<file path="src/rtl/g15_key_pkg.sv">
// g15_key_pkg
// Shared types and parameter legality check for the G-15 key conditioner.
//   kc_state_t    : per-channel FSM state
//   kc_params_ok  : elaboration-time check of N_CH / DEBOUNCE_MS / HOLD_MS / CNT_W
package g15_key_pkg;

   typedef enum logic [1:0] {KC_IDLE, KC_QUAL, KC_ACTIVE, KC_RELEASE} kc_state_t;

   // Counter must be able to reach the larger of the two tick thresholds.
   function automatic bit kc_params_ok(int n_ch, int deb, int hold, int cnt_w);
      int mx;
      mx = (deb > hold) ? deb : hold;
      return (n_ch >= 1) && (n_ch <= 32) && (deb >= 1) && (hold >= 1) &&
             (cnt_w >= 1) && (cnt_w <= 30) && ((1 << cnt_w) > mx);
   endfunction

endpackage

</file>
<file path="src/rtl/g15_key_conditioner_if.sv">
// g15_key_conditioner_if
// Bundle between the raw key pins / tick source and the I/O logic.
//   tick_ms      : one-CLOCK pulse per millisecond
//   raw_in       : asynchronous contacts, 1 = closed
//   mode_oneshot : per-channel mode, 1 = one-shot, 0 = level
//   key_out      : conditioned key level
//   key_edge     : one-cycle strobe on key_out rise
//   busy         : any channel away from IDLE
// master = pin/tick side, slave = conditioner.
interface g15_key_conditioner_if #(parameter int N_CH = 16);

   logic            tick_ms;
   logic [N_CH-1:0] raw_in;
   logic [N_CH-1:0] mode_oneshot;
   logic [N_CH-1:0] key_out;
   logic [N_CH-1:0] key_edge;
   logic            busy;

   modport master (output tick_ms, raw_in, mode_oneshot,
                   input  key_out, key_edge, busy);
   modport slave  (input  tick_ms, raw_in, mode_oneshot,
                   output key_out, key_edge, busy);

endinterface

</file>
<file path="src/rtl/g15_key_channel.sv">
// g15_key_channel
// One key channel: 2-flop synchroniser, debounce / one-shot FSM, tick counter.
//   CLOCK, rst : clock, async active-high reset
//   i_tick     : millisecond tick
//   i_raw      : asynchronous contact
//   i_mode     : mode, sampled only on IDLE -> QUAL
//   o_key      : registered (state == ACTIVE)
//   o_edge     : one-cycle strobe on o_key rise
//   o_busy     : state != IDLE
module g15_key_channel import g15_key_pkg::*; #(
   parameter int DEBOUNCE_MS = 5,
   parameter int HOLD_MS     = 50,
   parameter int CNT_W       = 6
) (
   input  logic CLOCK,
   input  logic rst,
   input  logic i_tick,
   input  logic i_raw,
   input  logic i_mode,
   output logic o_key,
   output logic o_edge,
   output logic o_busy
);

   localparam logic [CNT_W-1:0] DEB_C  = CNT_W'(DEBOUNCE_MS);
   localparam logic [CNT_W-1:0] HOLD_C = CNT_W'(HOLD_MS);

   logic [1:0]       r_sync;
   logic             w_s;
   kc_state_t        r_state;
   logic [CNT_W-1:0] r_cnt;
   logic [CNT_W-1:0] w_inc;
   logic             r_mode_q;
   logic             r_key;
   logic             r_edge;

   always_ff @(posedge CLOCK or posedge rst) begin
      if (rst) r_sync <= 2'b00;
      else     r_sync <= {r_sync[0], i_raw};
   end
   assign w_s = r_sync[1];

   // Saturating increment; thresholds are compared against the post-tick value.
   assign w_inc = (&r_cnt) ? r_cnt : r_cnt + 1'b1;

   always_ff @(posedge CLOCK or posedge rst) begin
      if (rst) begin
         r_state  <= KC_IDLE;
         r_cnt    <= '0;
         r_mode_q <= 1'b0;
         r_key    <= 1'b0;
         r_edge   <= 1'b0;
      end else begin
         r_edge <= 1'b0;
         case (r_state)
            KC_IDLE: begin
               if (w_s) begin
                  r_state  <= KC_QUAL;
                  r_cnt    <= '0;
                  r_mode_q <= i_mode;
               end
            end
            KC_QUAL: begin
               if (!w_s) begin
                  r_state <= KC_IDLE;
                  r_cnt   <= '0;
               end else if (i_tick) begin
                  if (w_inc == DEB_C) begin
                     r_state <= KC_ACTIVE;
                     r_cnt   <= '0;
                     r_key   <= 1'b1;
                     r_edge  <= 1'b1;
                  end else begin
                     r_cnt <= w_inc;
                  end
               end
            end
            KC_ACTIVE: begin
               if (r_mode_q) begin
                  // One-shot: contact ignored, fixed width then lockout.
                  if (i_tick) begin
                     if (w_inc == HOLD_C) begin
                        r_state <= KC_RELEASE;
                        r_cnt   <= '0;
                        r_key   <= 1'b0;
                     end else begin
                        r_cnt <= w_inc;
                     end
                  end
               end else if (w_s) begin
                  r_cnt <= '0;
               end else if (i_tick) begin
                  if (w_inc == DEB_C) begin
                     r_state <= KC_IDLE;
                     r_cnt   <= '0;
                     r_key   <= 1'b0;
                  end else begin
                     r_cnt <= w_inc;
                  end
               end
            end
            KC_RELEASE: begin
               // Held key stays here; only a debounced release rearms.
               if (w_s) begin
                  r_cnt <= '0;
               end else if (i_tick) begin
                  if (w_inc == DEB_C) begin
                     r_state <= KC_IDLE;
                     r_cnt   <= '0;
                  end else begin
                     r_cnt <= w_inc;
                  end
               end
            end
            default: r_state <= KC_IDLE;
         endcase
      end
   end

   assign o_key  = r_key;
   assign o_edge = r_edge;
   assign o_busy = (r_state != KC_IDLE);

endmodule

</file>
<file path="src/rtl/g15_key_conditioner.sv">
// g15_key_conditioner
// N_CH independent key channels between raw G-15 key/switch pins and I/O logic.
//   CLOCK, rst : clock, async active-high reset
//   bus        : g15_key_conditioner_if.slave (tick, contacts, modes in;
//                key_out, key_edge, busy out)
module g15_key_conditioner import g15_key_pkg::*; #(
   parameter int N_CH        = 16,
   parameter int DEBOUNCE_MS = 5,
   parameter int HOLD_MS     = 50,
   parameter int CNT_W       = 6
) (
   input logic                   CLOCK,
   input logic                   rst,
   g15_key_conditioner_if.slave  bus
);

   logic [N_CH-1:0] w_key;
   logic [N_CH-1:0] w_edge;
   logic [N_CH-1:0] w_busy;

   if (!kc_params_ok(N_CH, DEBOUNCE_MS, HOLD_MS, CNT_W)) begin : g_bad_params
      $error("g15_key_conditioner: illegal N_CH/DEBOUNCE_MS/HOLD_MS/CNT_W");
   end

   for (genvar gi = 0; gi < N_CH; gi++) begin : g_ch
      g15_key_channel #(
         .DEBOUNCE_MS (DEBOUNCE_MS),
         .HOLD_MS     (HOLD_MS),
         .CNT_W       (CNT_W)
      ) u_ch (
         .CLOCK  (CLOCK),
         .rst    (rst),
         .i_tick (bus.tick_ms),
         .i_raw  (bus.raw_in[gi]),
         .i_mode (bus.mode_oneshot[gi]),
         .o_key  (w_key[gi]),
         .o_edge (w_edge[gi]),
         .o_busy (w_busy[gi])
      );
   end

   assign bus.key_out  = w_key;
   assign bus.key_edge = w_edge;
   assign bus.busy     = |w_busy;

endmodule

</file>
<file path="src/flat_wrapper.sv">
// flat-port wrapper written by rule: the top's interface ports become plain ports
module g15_key_conditioner_flat import g15_key_pkg::*;
#(
   parameter int N_CH        = 16,
   parameter int DEBOUNCE_MS = 5,
   parameter int HOLD_MS     = 50,
   parameter int CNT_W       = 6
)
  (CLOCK, rst, bus_tick_ms, bus_raw_in, bus_mode_oneshot, bus_key_out, bus_key_edge, bus_busy);
  g15_key_conditioner_if #(.N_CH(N_CH)) bus_i ();
  input logic CLOCK;
  input logic rst;
  input wire logic [$bits(bus_i.tick_ms)-1:0] bus_tick_ms;
  input wire logic [$bits(bus_i.raw_in)-1:0] bus_raw_in;
  input wire logic [$bits(bus_i.mode_oneshot)-1:0] bus_mode_oneshot;
  output wire logic [$bits(bus_i.key_out)-1:0] bus_key_out;
  output wire logic [$bits(bus_i.key_edge)-1:0] bus_key_edge;
  output wire logic [$bits(bus_i.busy)-1:0] bus_busy;
  assign bus_i.tick_ms = bus_tick_ms;
  assign bus_i.raw_in = bus_raw_in;
  assign bus_i.mode_oneshot = bus_mode_oneshot;
  assign bus_key_out = bus_i.key_out;
  assign bus_key_edge = bus_i.key_edge;
  assign bus_busy = bus_i.busy;
  g15_key_conditioner #(.N_CH(N_CH), .DEBOUNCE_MS(DEBOUNCE_MS), .HOLD_MS(HOLD_MS), .CNT_W(CNT_W)) u_core (.CLOCK(CLOCK), .rst(rst), .bus(bus_i));
endmodule
</file>
<file path="config.mk">
export PLATFORM = ihp-sg13g2
export DESIGN_NAME = g15_key_conditioner_flat
export DESIGN_NICKNAME = d
export VERILOG_FILES = /design/src/rtl/g15_key_pkg.sv /design/src/rtl/g15_key_conditioner_if.sv /design/src/rtl/g15_key_channel.sv /design/src/rtl/g15_key_conditioner.sv /design/src/flat_wrapper.sv
export SDC_FILE = /design/constraint.sdc
export NUM_CORES = 1
export LEC_CHECK = 0
export ABC_CLOCK_PERIOD_IN_PS = 1200
export BUFFER_PORTS_ARGS = -buffer_cell sg13g2_buf_2
export CORE_MARGIN = 20
export CORE_UTILIZATION = 45
export CTS_BUF_LIST = sg13g2_buf_8
export CTS_CLUSTER_DIAMETER = 100
export DETAILED_ROUTE_END_ITERATION = 16
export GPL_TIMING_DRIVEN = 0
export PLACE_DENSITY_LB_ADDON = 0.1
export SYNTH_ARGS = -nofsm -noshare
export SYNTH_HDL_FRONTEND = slang
export SYNTH_HIERARCHICAL = 1
export SYNTH_SLANG_ARGS = --single-unit
</file>
<file path="constraint.sdc">
create_clock -name CLOCK -period 1.2 [get_ports CLOCK]
set_input_delay 0.18 -clock CLOCK [delete_from_list [all_inputs] [get_ports CLOCK]]
set_output_delay 0.18 -clock CLOCK [all_outputs]
set_load 0.03 [all_outputs]
</file>
==> After elaboration in Yosys (flattened, before gate mapping) <==
Cells that the tools add are included.
Widths: inputs -> output; s select.
{ "word_totals": {"output_inout_bits": 33, "latch_bits": 0, "memories": 0, "mem_bits_ro": 0, "wordCells": 1057, "ramBits": 0, "input_bits": 35, "reg_bits": 208} }
{ "classes": {"muxes": 560, "reduce_logical": 129, "order_cmp": 0, "add_sub_neg": 16, "n_mul": 0, "bitwise_logic": 0, "n_div": 0, "n_eq_ne": 256, "shift": 0} }
{ "ops": {"columns": ["op", "n"], "rows": [
  ["$mux 6", 144],
  ["$pmux 6 s4", 16],
  ["$ne 3x3->1 const B", 112],
  ["$mux 2", 160],
  ["$mux 1", 208],
  ["$reduce_and 9->1", 16],
  ["$ne 2x2->1 const B", 64],
  ["$pmux 2 s4", 16],
  ["$add 6x1->6 const B", 16],
  ["$eq 6x3->1 const B", 16],
  ["$eq 6x6->1 const B", 16],
  ["$reduce_and 6->1", 16],
  ["$reduce_and 5->1", 16],
  ["$eq 2x2->1 const B", 32],
  ["$reduce_and 2->1", 32],
  ["$reduce_bool 2->1", 32],
  ["$eq 2x1->1 const B", 16],
  ["$logic_not 2->1", 16],
  ["$pmux 1 s2", 16],
  ["$reduce_or 16->1", 1]
]} }

==> Depth between registers and ports, before layout <==
Gate-level depths: netlist (run 1).
{ "depth": {"depth_word": 8, "mapped_depth": 6, "mapped_depth_nobuf": 5} }

==> Modules after synthesis <==
The synthesis (run 1) kept the hierarchy.
{ "by_module_without_submodules": {"columns": ["mod", "seq_area_each_um2", "area_per_inst_um2", "n_inst", "cells_each"], "rows": [
  ["g15_key_channel at u_core.g_ch[0].u_ch ...", 636.9, 1440.4, 14, 94],
  ["g15_key_channel at u_core.g_ch[7].u_ch", 636.9, 1529.4, 1, 106],
  ["g15_key_channel at u_core.g_ch[14].u_ch", 636.9, 1471.3, 1, 102],
  ["g15_key_conditioner", 0.0, 87.1, 1, 5]
]} }

==> Least setup slack after synthesis (run 1) <==
OpenSTA, ideal clock, no wires.
{ "synth_timing": {"path_type": "reg-to-output", "startpoint": "register u_core.g_ch[1].u_ch.r_state[1]", "endpoint": "output port bus_busy", "t_required_ns": 1.020, "t_arrival_ns": 0.903, "stages_incl_launch_ff": 6, "n_path_buf": 2, "slack_ns": 0.117, "path_cell_list": "dfrbpq_1 buf_8 buf_4 or2_1 nor4_2 nand4_1"} }
{ "synth_via": {"elab_chain_cells": 2} }
{ "synth_lines": {"columns": ["element", "line", "source"], "rows": [
  ["start: declaration", "g15_key_channel.sv:30", "kc_state_t r_state;"],
  ["start signal: assignment", "g15_key_channel.sv:48", "r_state <= KC_IDLE;"],
  ["start signal: assignment", "g15_key_channel.sv:58", "r_state <= KC_QUAL;"],
  ["start signal: assignment", "g15_key_channel.sv:65", "r_state <= KC_IDLE;"],
  ["$reduce_bool 2->1", "g15_key_channel.sv:122", "assign o_busy = (r_state != KC_IDLE);"],
  ["net u_core.w_busy[1]", "g15_key_conditioner.sv:19", "logic [N_CH-1:0] w_busy;"],
  ["$reduce_or 16->1", "g15_key_conditioner.sv:44", "assign bus.busy = |w_busy;"],
  ["end: declaration", "flat_wrapper.sv:18", "output wire logic [$bits(bus_i.busy)-1:0] bus_busy;"]
]} }
The timed path passes the listed nets, and every way through them passes these cells.

==> Final worst setup path (run 1) <==
{ "layout_timing": {"startpoint": "register u_core.g_ch[2].u_ch.r_state[0]", "endpoint": "output port bus_busy"} }
{ "layout_via": {"elab_chain_cells": 2} }
{ "layout_lines": {"columns": ["element", "line"], "rows": [
  ["start: declaration", "g15_key_channel.sv:30"],
  ["start signal: assignment", "g15_key_channel.sv:48"],
  ["start signal: assignment", "g15_key_channel.sv:58"],
  ["start signal: assignment", "g15_key_channel.sv:65"],
  ["$reduce_bool 2->1", "g15_key_channel.sv:122"],
  ["net u_core.w_busy[2]", "g15_key_conditioner.sv:19"],
  ["$reduce_or 16->1", "g15_key_conditioner.sv:44"]
]} }
The timed path passes the listed nets, and every way through them passes these cells.

==> results of run 1 <==
-- kinds of logic after synthesis --
group | after synthesis
simple gates | 689
compound gates | 376
buf+inv | 224
flops | 208
xor+xnor | 16
mux | 16
-- metrics by stage --
stage / setup slack [ns] / std cells / setup TNS (ns)
4_1_cts: -0.4318 / 1772 / -0.4318
3_5_place_dp: -0.7262 / 1702 / -65.27
2_1_floorplan: 0.1166 / 1529 / 0
6_report: -0.3584 / 1827 / -0.3584
5_1_grt: -0.4662 / 1827 / -0.7929
3_3_place_gp: -0.6936 / 1596 / -51.18
-- Yosys cell counts, drive strengths merged --
| library cell | number |
|---|---|
| and2 | 33 |
| a221oi | 20 |
| nand3 | 102 |
| nand2b | 54 |
| a22oi | 105 |
| nand3b | 48 |
| nor3 | 32 |
| or2 | 62 |
| xor2 | 16 |
| or4 | 2 |
| mux2 | 16 |
| nand2 | 142 |
| nor4 | 37 |
| a21o | 2 |
| o21ai | 108 |
| a21oi | 141 |
| and4 | 16 |
| nor2b | 19 |
| buf | 78 |
| inv | 146 |
| nor2 | 78 |
| nand4 | 64 |
| dfrbpq | 208 |
-- report_power, final --
| part | switching, mW | internal [mW] | total, mW |
|---|---|---|---|
| sequential | 0.609 | 10.3 | 10.9 |
| combinational | 1.97 | 2.01 | 3.98 |
| clock | 1.75 | 2.03 | 3.78 |
| total | 4.33 | 14.3 | 18.7 |
-- path summary, 6_finish.rpt --
kind | end | depth (start not counted) | slack (ns) | from
worst max-delay path | bus_busy | 6 | -0.36 | u_core/g_ch[2].u_ch/r_state[0]
worst min-delay path | u_core/g_ch[1].u_ch/r_mode_q | 2 | 0.09 | bus_mode_oneshot[1]
worst max register to register | u_core/g_ch[0].u_ch/r_cnt[4] | 8 | 0.01 | u_core/g_ch[0].u_ch/r_state[1]
worst min register to register | u_core/g_ch[9].u_ch/r_sync[1] | 0 | 0.19 | u_core/g_ch[9].u_ch/r_sync[0]
max in group asynchronous | u_core/g_ch[10].u_ch/o_key | 5 | 0.33 | rst
min in group asynchronous | u_core/g_ch[6].u_ch/r_mode_q | 4 | 0.54 | rst
-- timing repair --
| item | CTS | global route |
|---|---|---|
| gates cloned | 0 | 0 |
| setup buffers | 33 | 58 |
| pin swaps | 26 | 82 |
| setup endpoints to repair | 117 | 100 |
| gates resized for setup | 93 | 91 |
| endpoints found under the hold margin | 16 | 0 |
| hold buffers | 16 | 0 |
-- routing by layer --
| layer | global-route usage | part of all wire | wire length [um] |
|---|---|---|---|
| Metal5 | 0 | 0.00025 | 11 |
| Metal4 | 0 | 0.027 | 1180 |
| Metal3 | 0.1185 | 0.43 | 18810 |
| Metal2 | 0.1941 | 0.54 | 23800 |
-- registers in the layout (all words and copies together), names as in the netlist --
name	cells
u_core/g_ch.u_ch/r_cnt	96
u_core/g_ch.u_ch/r_state	32
u_core/g_ch.u_ch/r_sync	32
u_core/g_ch.u_ch/o_edge	16
u_core/g_ch.u_ch/o_key	16
u_core/g_ch.u_ch/r_mode_q	16
-- worst max-delay path, stage by stage (launching register included) --
cell      delay, ns
dfrbpq_2       0.19
buf_8          0.08
buf_16         0.07
or2_1          0.12
nor4_2         0.22
nand4_1        0.25
buf_2          0.18
-- layout make-up --
class | instances | area, um^2
inverter | 146 | 798.3
sequential | 208 | 10230
timing repair buffer | 279 | 2930
multi-input combinational | 1097 | 11060
fill | 2837 | 23690
clock buffer | 33 | 778.4
buffer | 64 | 1152
-- cell usage in the layout, fill, tap and decap left out, types with 2 or more instances in the layout --
cell type	instances
nor2_1	77
dlygate4sd3_1	16
buf_2	125
nand4_1	64
nand2_1	141
a22oi_1	105
nand3_1	102
a21oi_1	136
o21ai_1	108
nor2b_2	14
and4_2	15
buf_4	43
and2_1	33
buf_8	84
inv_1	144
dfrbpq_2	22
or4_1	2
a21o_1	2
nor4_1	2
buf_16	2
xor2_1	16
nand3b_1	48
a21oi_2	5
buf_1	106
nor4_2	35
nor2b_1	5
or2_1	61
inv_2	2
mux2_1	16
nor3_1	31
nand2b_1	53
a221oi_1	20
dfrbpq_1	186
==> flow_summary.json, run 1 <==
{
  "holdWs_ns": 0.09355,
  "hpwl_um": 31140,
  "period_share": 1.299,
  "die_h_um": 267.3,
  "synth-simple-area-share": 0.2900,
  "arrival_ns": 1.38,
  "vias": 11850,
  "min_period_ns": 1.558,
  "cp.required_ns": 1.02,
  "final-hold-violation-count": 0,
  "synthToLayoutAreaGrowth_pct": 15.85,
  "synth_top_area_cell": "dfrbpq_1",
  "die_w_um": 267.3,
  "power_density_nw_per_um2": 693.0,
  "dr.pass1.iters": 5,
  "tap_cells": 0,
  "synth.cell_area_um2": 23260,
  "grt_pass1_vias": 11280,
  "drive_gt1_frac": 0.1927,
  "gr-total-overflow": 0,
  "placed_area_um2": 24630,
  "yosys_warnings": 20,
  "port_buffers": 67,
  "cp-end-kind": "output pin",
  "design_area_um2": 26940,
  "slew_viol_final": 0,
  "dieArea_um2": 71470,
  "crit_type": "reg -> out",
  "drc": 0,
  "cts_tree": "built",
  "finClkSkew_ns": 0.01248,
  "hp-class": "in -> reg",
  "syn_avg_cell_area_um2": 15.21,
  "synth_cells": 1529,
  "antenna_found_initial": 0,
  "track_usage": 0.07619,
  "core_um2": 50630,
  "synth_fp_nets": 1564,
  "wl_per_cell_um": 23.97,
  "synth_cell_types": 31,
  "cts_buffer_depth": 3,
  "violations": "negative setup slack",
  "nets": 1862,
  "yosysSeqAreaShare": 0.4382,
  "startpoint_type": "flip-flop",
  "gp_congestion": 0.5031,
  "finish.utilization": 0.5321,
  "rsz0062_at_grt": "true",
  "clk_pin_slew_worst_paths_ns": 0.03,
  "synth_xor_area_frac": 0.009988,
  "drv_fanout": 0,
  "power.static_leakage_nw": 1640,
  "numCtsBuffers": 31,
  "synth_top_area_frac": 0.4382,
  "synth_area_leaders": "dfrbpq_1 44%, a21oi_1 5.5%, a22oi_1 4.9%",
  "power.total_mw": 18.67,
  "relSlewSlack": 0.8890,
  "ys_seq_elements": 208,
  "synth_comb_area_leader": "simple AND/OR/NAND/NOR gates",
  "cp_max_fo": 5,
  "status": "finished, violations left",
  "synth-compound-area-share": 0.1597,
  "ios": 68,
  "viasPerCell": 6.483,
  "grt_max_degree": 9,
  "rows": 59,
  "drtAntennaViolNets": 0,
  "fmax_ghz": 0.6417,
  "drv_cap": 0,
  "routed_wl_um": 43800,
  "peakVddDrop_mv": 9.376,
  "clock_sinks": 208,
  "fin_ws_ns": -0.3584,
  "start_util": 0.4593,
  "final-setup-viol-count": 1,
  "cts_root_buffer": "buf_8",
  "clk_latency_ns": 0.28,
  "tightest_slew_ns": 0.2784,
  "drtIter0Drc": 795,
  "h-tree-depth": 2,
  "grt_first_pass_wirelength_um": 68720,
  "diodes": 0,
  "synth_mux_area_frac": 0.01248
}
(Power assumes the default switching activity.)
==> inputs of run 2 (changes only) <==
RECOVER_POWER = 25   (was unset)
==> flow_summary.json, run 2 (synthesis results as in run 1) <==
{
  "cts_root_buffer": "buf_8",
  "drc": 0,
  "n_fill_cell": 2841,
  "rsz0062_at_grt": "true",
  "synthToLayoutAreaGrowth_pct": 15.81,
  "pre_cts_slack_ns": -0.7262,
  "comb_power_share": 0.213,
  "die_w_um": 267.3,
  "fmax_ghz": 0.6360,
  "cp-startpoint": "u_core/g_ch[6].u_ch/r_state[0]",
  "wl_per_cell_um": 23.99,
  "rows": 59,
  "drtIter0Drc": 738,
  "routed_wl_um": 43820,
  "clk_latency_ns": 0.28,
  "grt_max_degree": 9,
  "ios": 68,
  "port_buffers": 67,
  "placed_area_um2": 24630,
  "power.static_leakage_nw": 1640,
  "cp.required_ns": 1.02,
  "clock_sinks": 208,
  "cts_buffer_depth": 3,
  "drv_cap": 0,
  "grt_pass1_vias": 11280,
  "gr-total-overflow": 0,
  "min_period_ns": 1.572,
  "reg_top3": "u_core/g_ch.u_ch/r_cnt (96), u_core/g_ch.u_ch/r_state (32), u_core/g_ch.u_ch/r_sync (32)",
  "power.total_mw": 18.67,
  "viasPerCell": 6.492,
  "relSlewSlack": 0.8884,
  "pwr-share-seq": 0.585,
  "r2r_start": "u_core/g_ch[0].u_ch/r_state[1]",
  "power.net_switching_mw": 4.329,
  "peakVddDrop_mv": 9.392,
  "gp_congestion": 0.5031,
  "clkPwrFrac": 0.202,
  "finClkSkew_ns": 0.01309,
  "final-setup-viol-count": 1,
  "start_util": 0.4593,
  "layout_commonest_cell": "dfrbpq_1",
  "drive_gt1_frac": 0.1894,
  "vias": 11860,
  "antenna_found_initial": 0,
  "largest_register_ffs": 96,
  "dr.pass1.iters": 5,
  "track_usage": 0.07619,
  "drv_fanout": 0,
  "numCtsBuffers": 31,
  "nets": 1862,
  "startpoint_type": "flip-flop",
  "h-tree-depth": 2,
  "diodes": 0,
  "internal-power_mw": 14.34,
  "period_share": 1.310,
  "violations": "negative setup slack",
  "final_cell_mix": "186 x dfrbpq_1, 144 x inv_1, 141 x nand2_1, 136 x a21oi_1, 119 x buf_2",
  "drtAntennaViolNets": 0,
  "slew_viol_final": 0,
  "clk_pin_slew_worst_paths_ns": 0.03,
  "core_um2": 50630,
  "cts_tree": "built",
  "arrival_ns": 1.39,
  "hp-start": "bus_mode_oneshot[1]",
  "grt_first_pass_wirelength_um": 68720,
  "cp_max_fo": 8,
  "wirelength_metal2_um": 23870,
  "fin_ws_ns": -0.3724,
  "die_h_um": 267.3,
  "hpwl_um": 31140,
  "status": "finished, violations left",
  "final-hold-violation-count": 0,
  "setup_tns_ns": -0.3724,
  "regMostFlops": "u_core/g_ch.u_ch/r_cnt",
  "metal4WireLength_um": 1123,
  "switching_share": 0.2318,
  "cp-end-kind": "output pin",
  "tightest_slew_ns": 0.2797,
  "hp-class": "in -> reg",
  "power_density_nw_per_um2": 693.3,
  "tap_cells": 0,
  "dieArea_um2": 71470,
  "route.metal3.wl_um": 18820,
  "crit_type": "reg -> out",
  "design_area_um2": 26930
}
run 2: changes by cell type in the layout (fill, tap and decap cells not counted):
cell	before	now
buf_2	125	119
buf_1	106	112
run 2: area by class of cell:
type | instances | area [um^2] | area share
timing repair buffer | 279 | 2919 | 0.1084
clock buffer | 33 | 778.4 | 0.02890
inverter | 146 | 798.3 | 0.02964
multi-input combinational | 1097 | 11060 | 0.4105
buffer | 64 | 1152 | 0.04278
sequential | 208 | 10230 | 0.3798
run 2: critical path, stage by stage (launching register included):
cell      delay, ns
dfrbpq_2       0.20
buf_2          0.10
buf_8          0.09
or2_1          0.14
nor4_2         0.19
nand4_1        0.23
buf_2          0.18
run 2: power by group through the flow:
stage | combinational [mW] | clock, mW | sequential [mW]
after floorplan | 2.55 | 0 | 10.8
after global placement | 3.14 | 0 | 10.9
after detailed placement | 3.32 | 0 | 10.9
after CTS | 3.60 | 3.88 | 10.9
after global routing | 4.34 | 4.14 | 11.0
final | 3.98 | 3.78 | 10.9
run 2: what timing repair did:
| action | 4_1_cts | 5_1_grt |
|---|---|---|
| setup buffers | 33 | 58 |
| hold endpoints to repair | 16 | 0 |
| resized for setup | 93 | 91 |
| hold buffers | 16 | 0 |
| endpoints found under the setup margin | 117 | 100 |
| pin swaps | 26 | 82 |
run 2: metrics by stage:
step,instances,utilization,hold slack [ns]
after floorplan,1529,-,0.1836
after global placement,1596,0.4713,0.1836
after detailed placement,1702,0.4865,0.1842
after CTS,1772,0.5170,0.06593
after global routing,1827,0.5319,0.05375
final,1827,0.5319,0.09349
run 2: metal layers:
| metal | part of all wire | global-route usage |
|---|---|---|
| Metal2 | 0.54 | 0.1941 |
| Metal3 | 0.43 | 0.1185 |
| Metal4 | 0.026 | 0 |
| Metal5 | 0.00025 | 0 |
run 2: path summary, 6_finish.rpt:
path | endpoint | slack, ns | cells past startpoint
min in group asynchronous | u_core/g_ch[6].u_ch/r_mode_q | 0.55 | 4
min | u_core/g_ch[1].u_ch/r_mode_q | 0.09 | 2
max in group asynchronous | u_core/g_ch[10].u_ch/o_key | 0.33 | 5
min reg2reg | u_core/g_ch[4].u_ch/r_sync[1] | 0.19 | 0
max reg2reg | u_core/g_ch[0].u_ch/r_cnt[4] | 0.01 | 8
max | bus_busy | -0.37 | 6
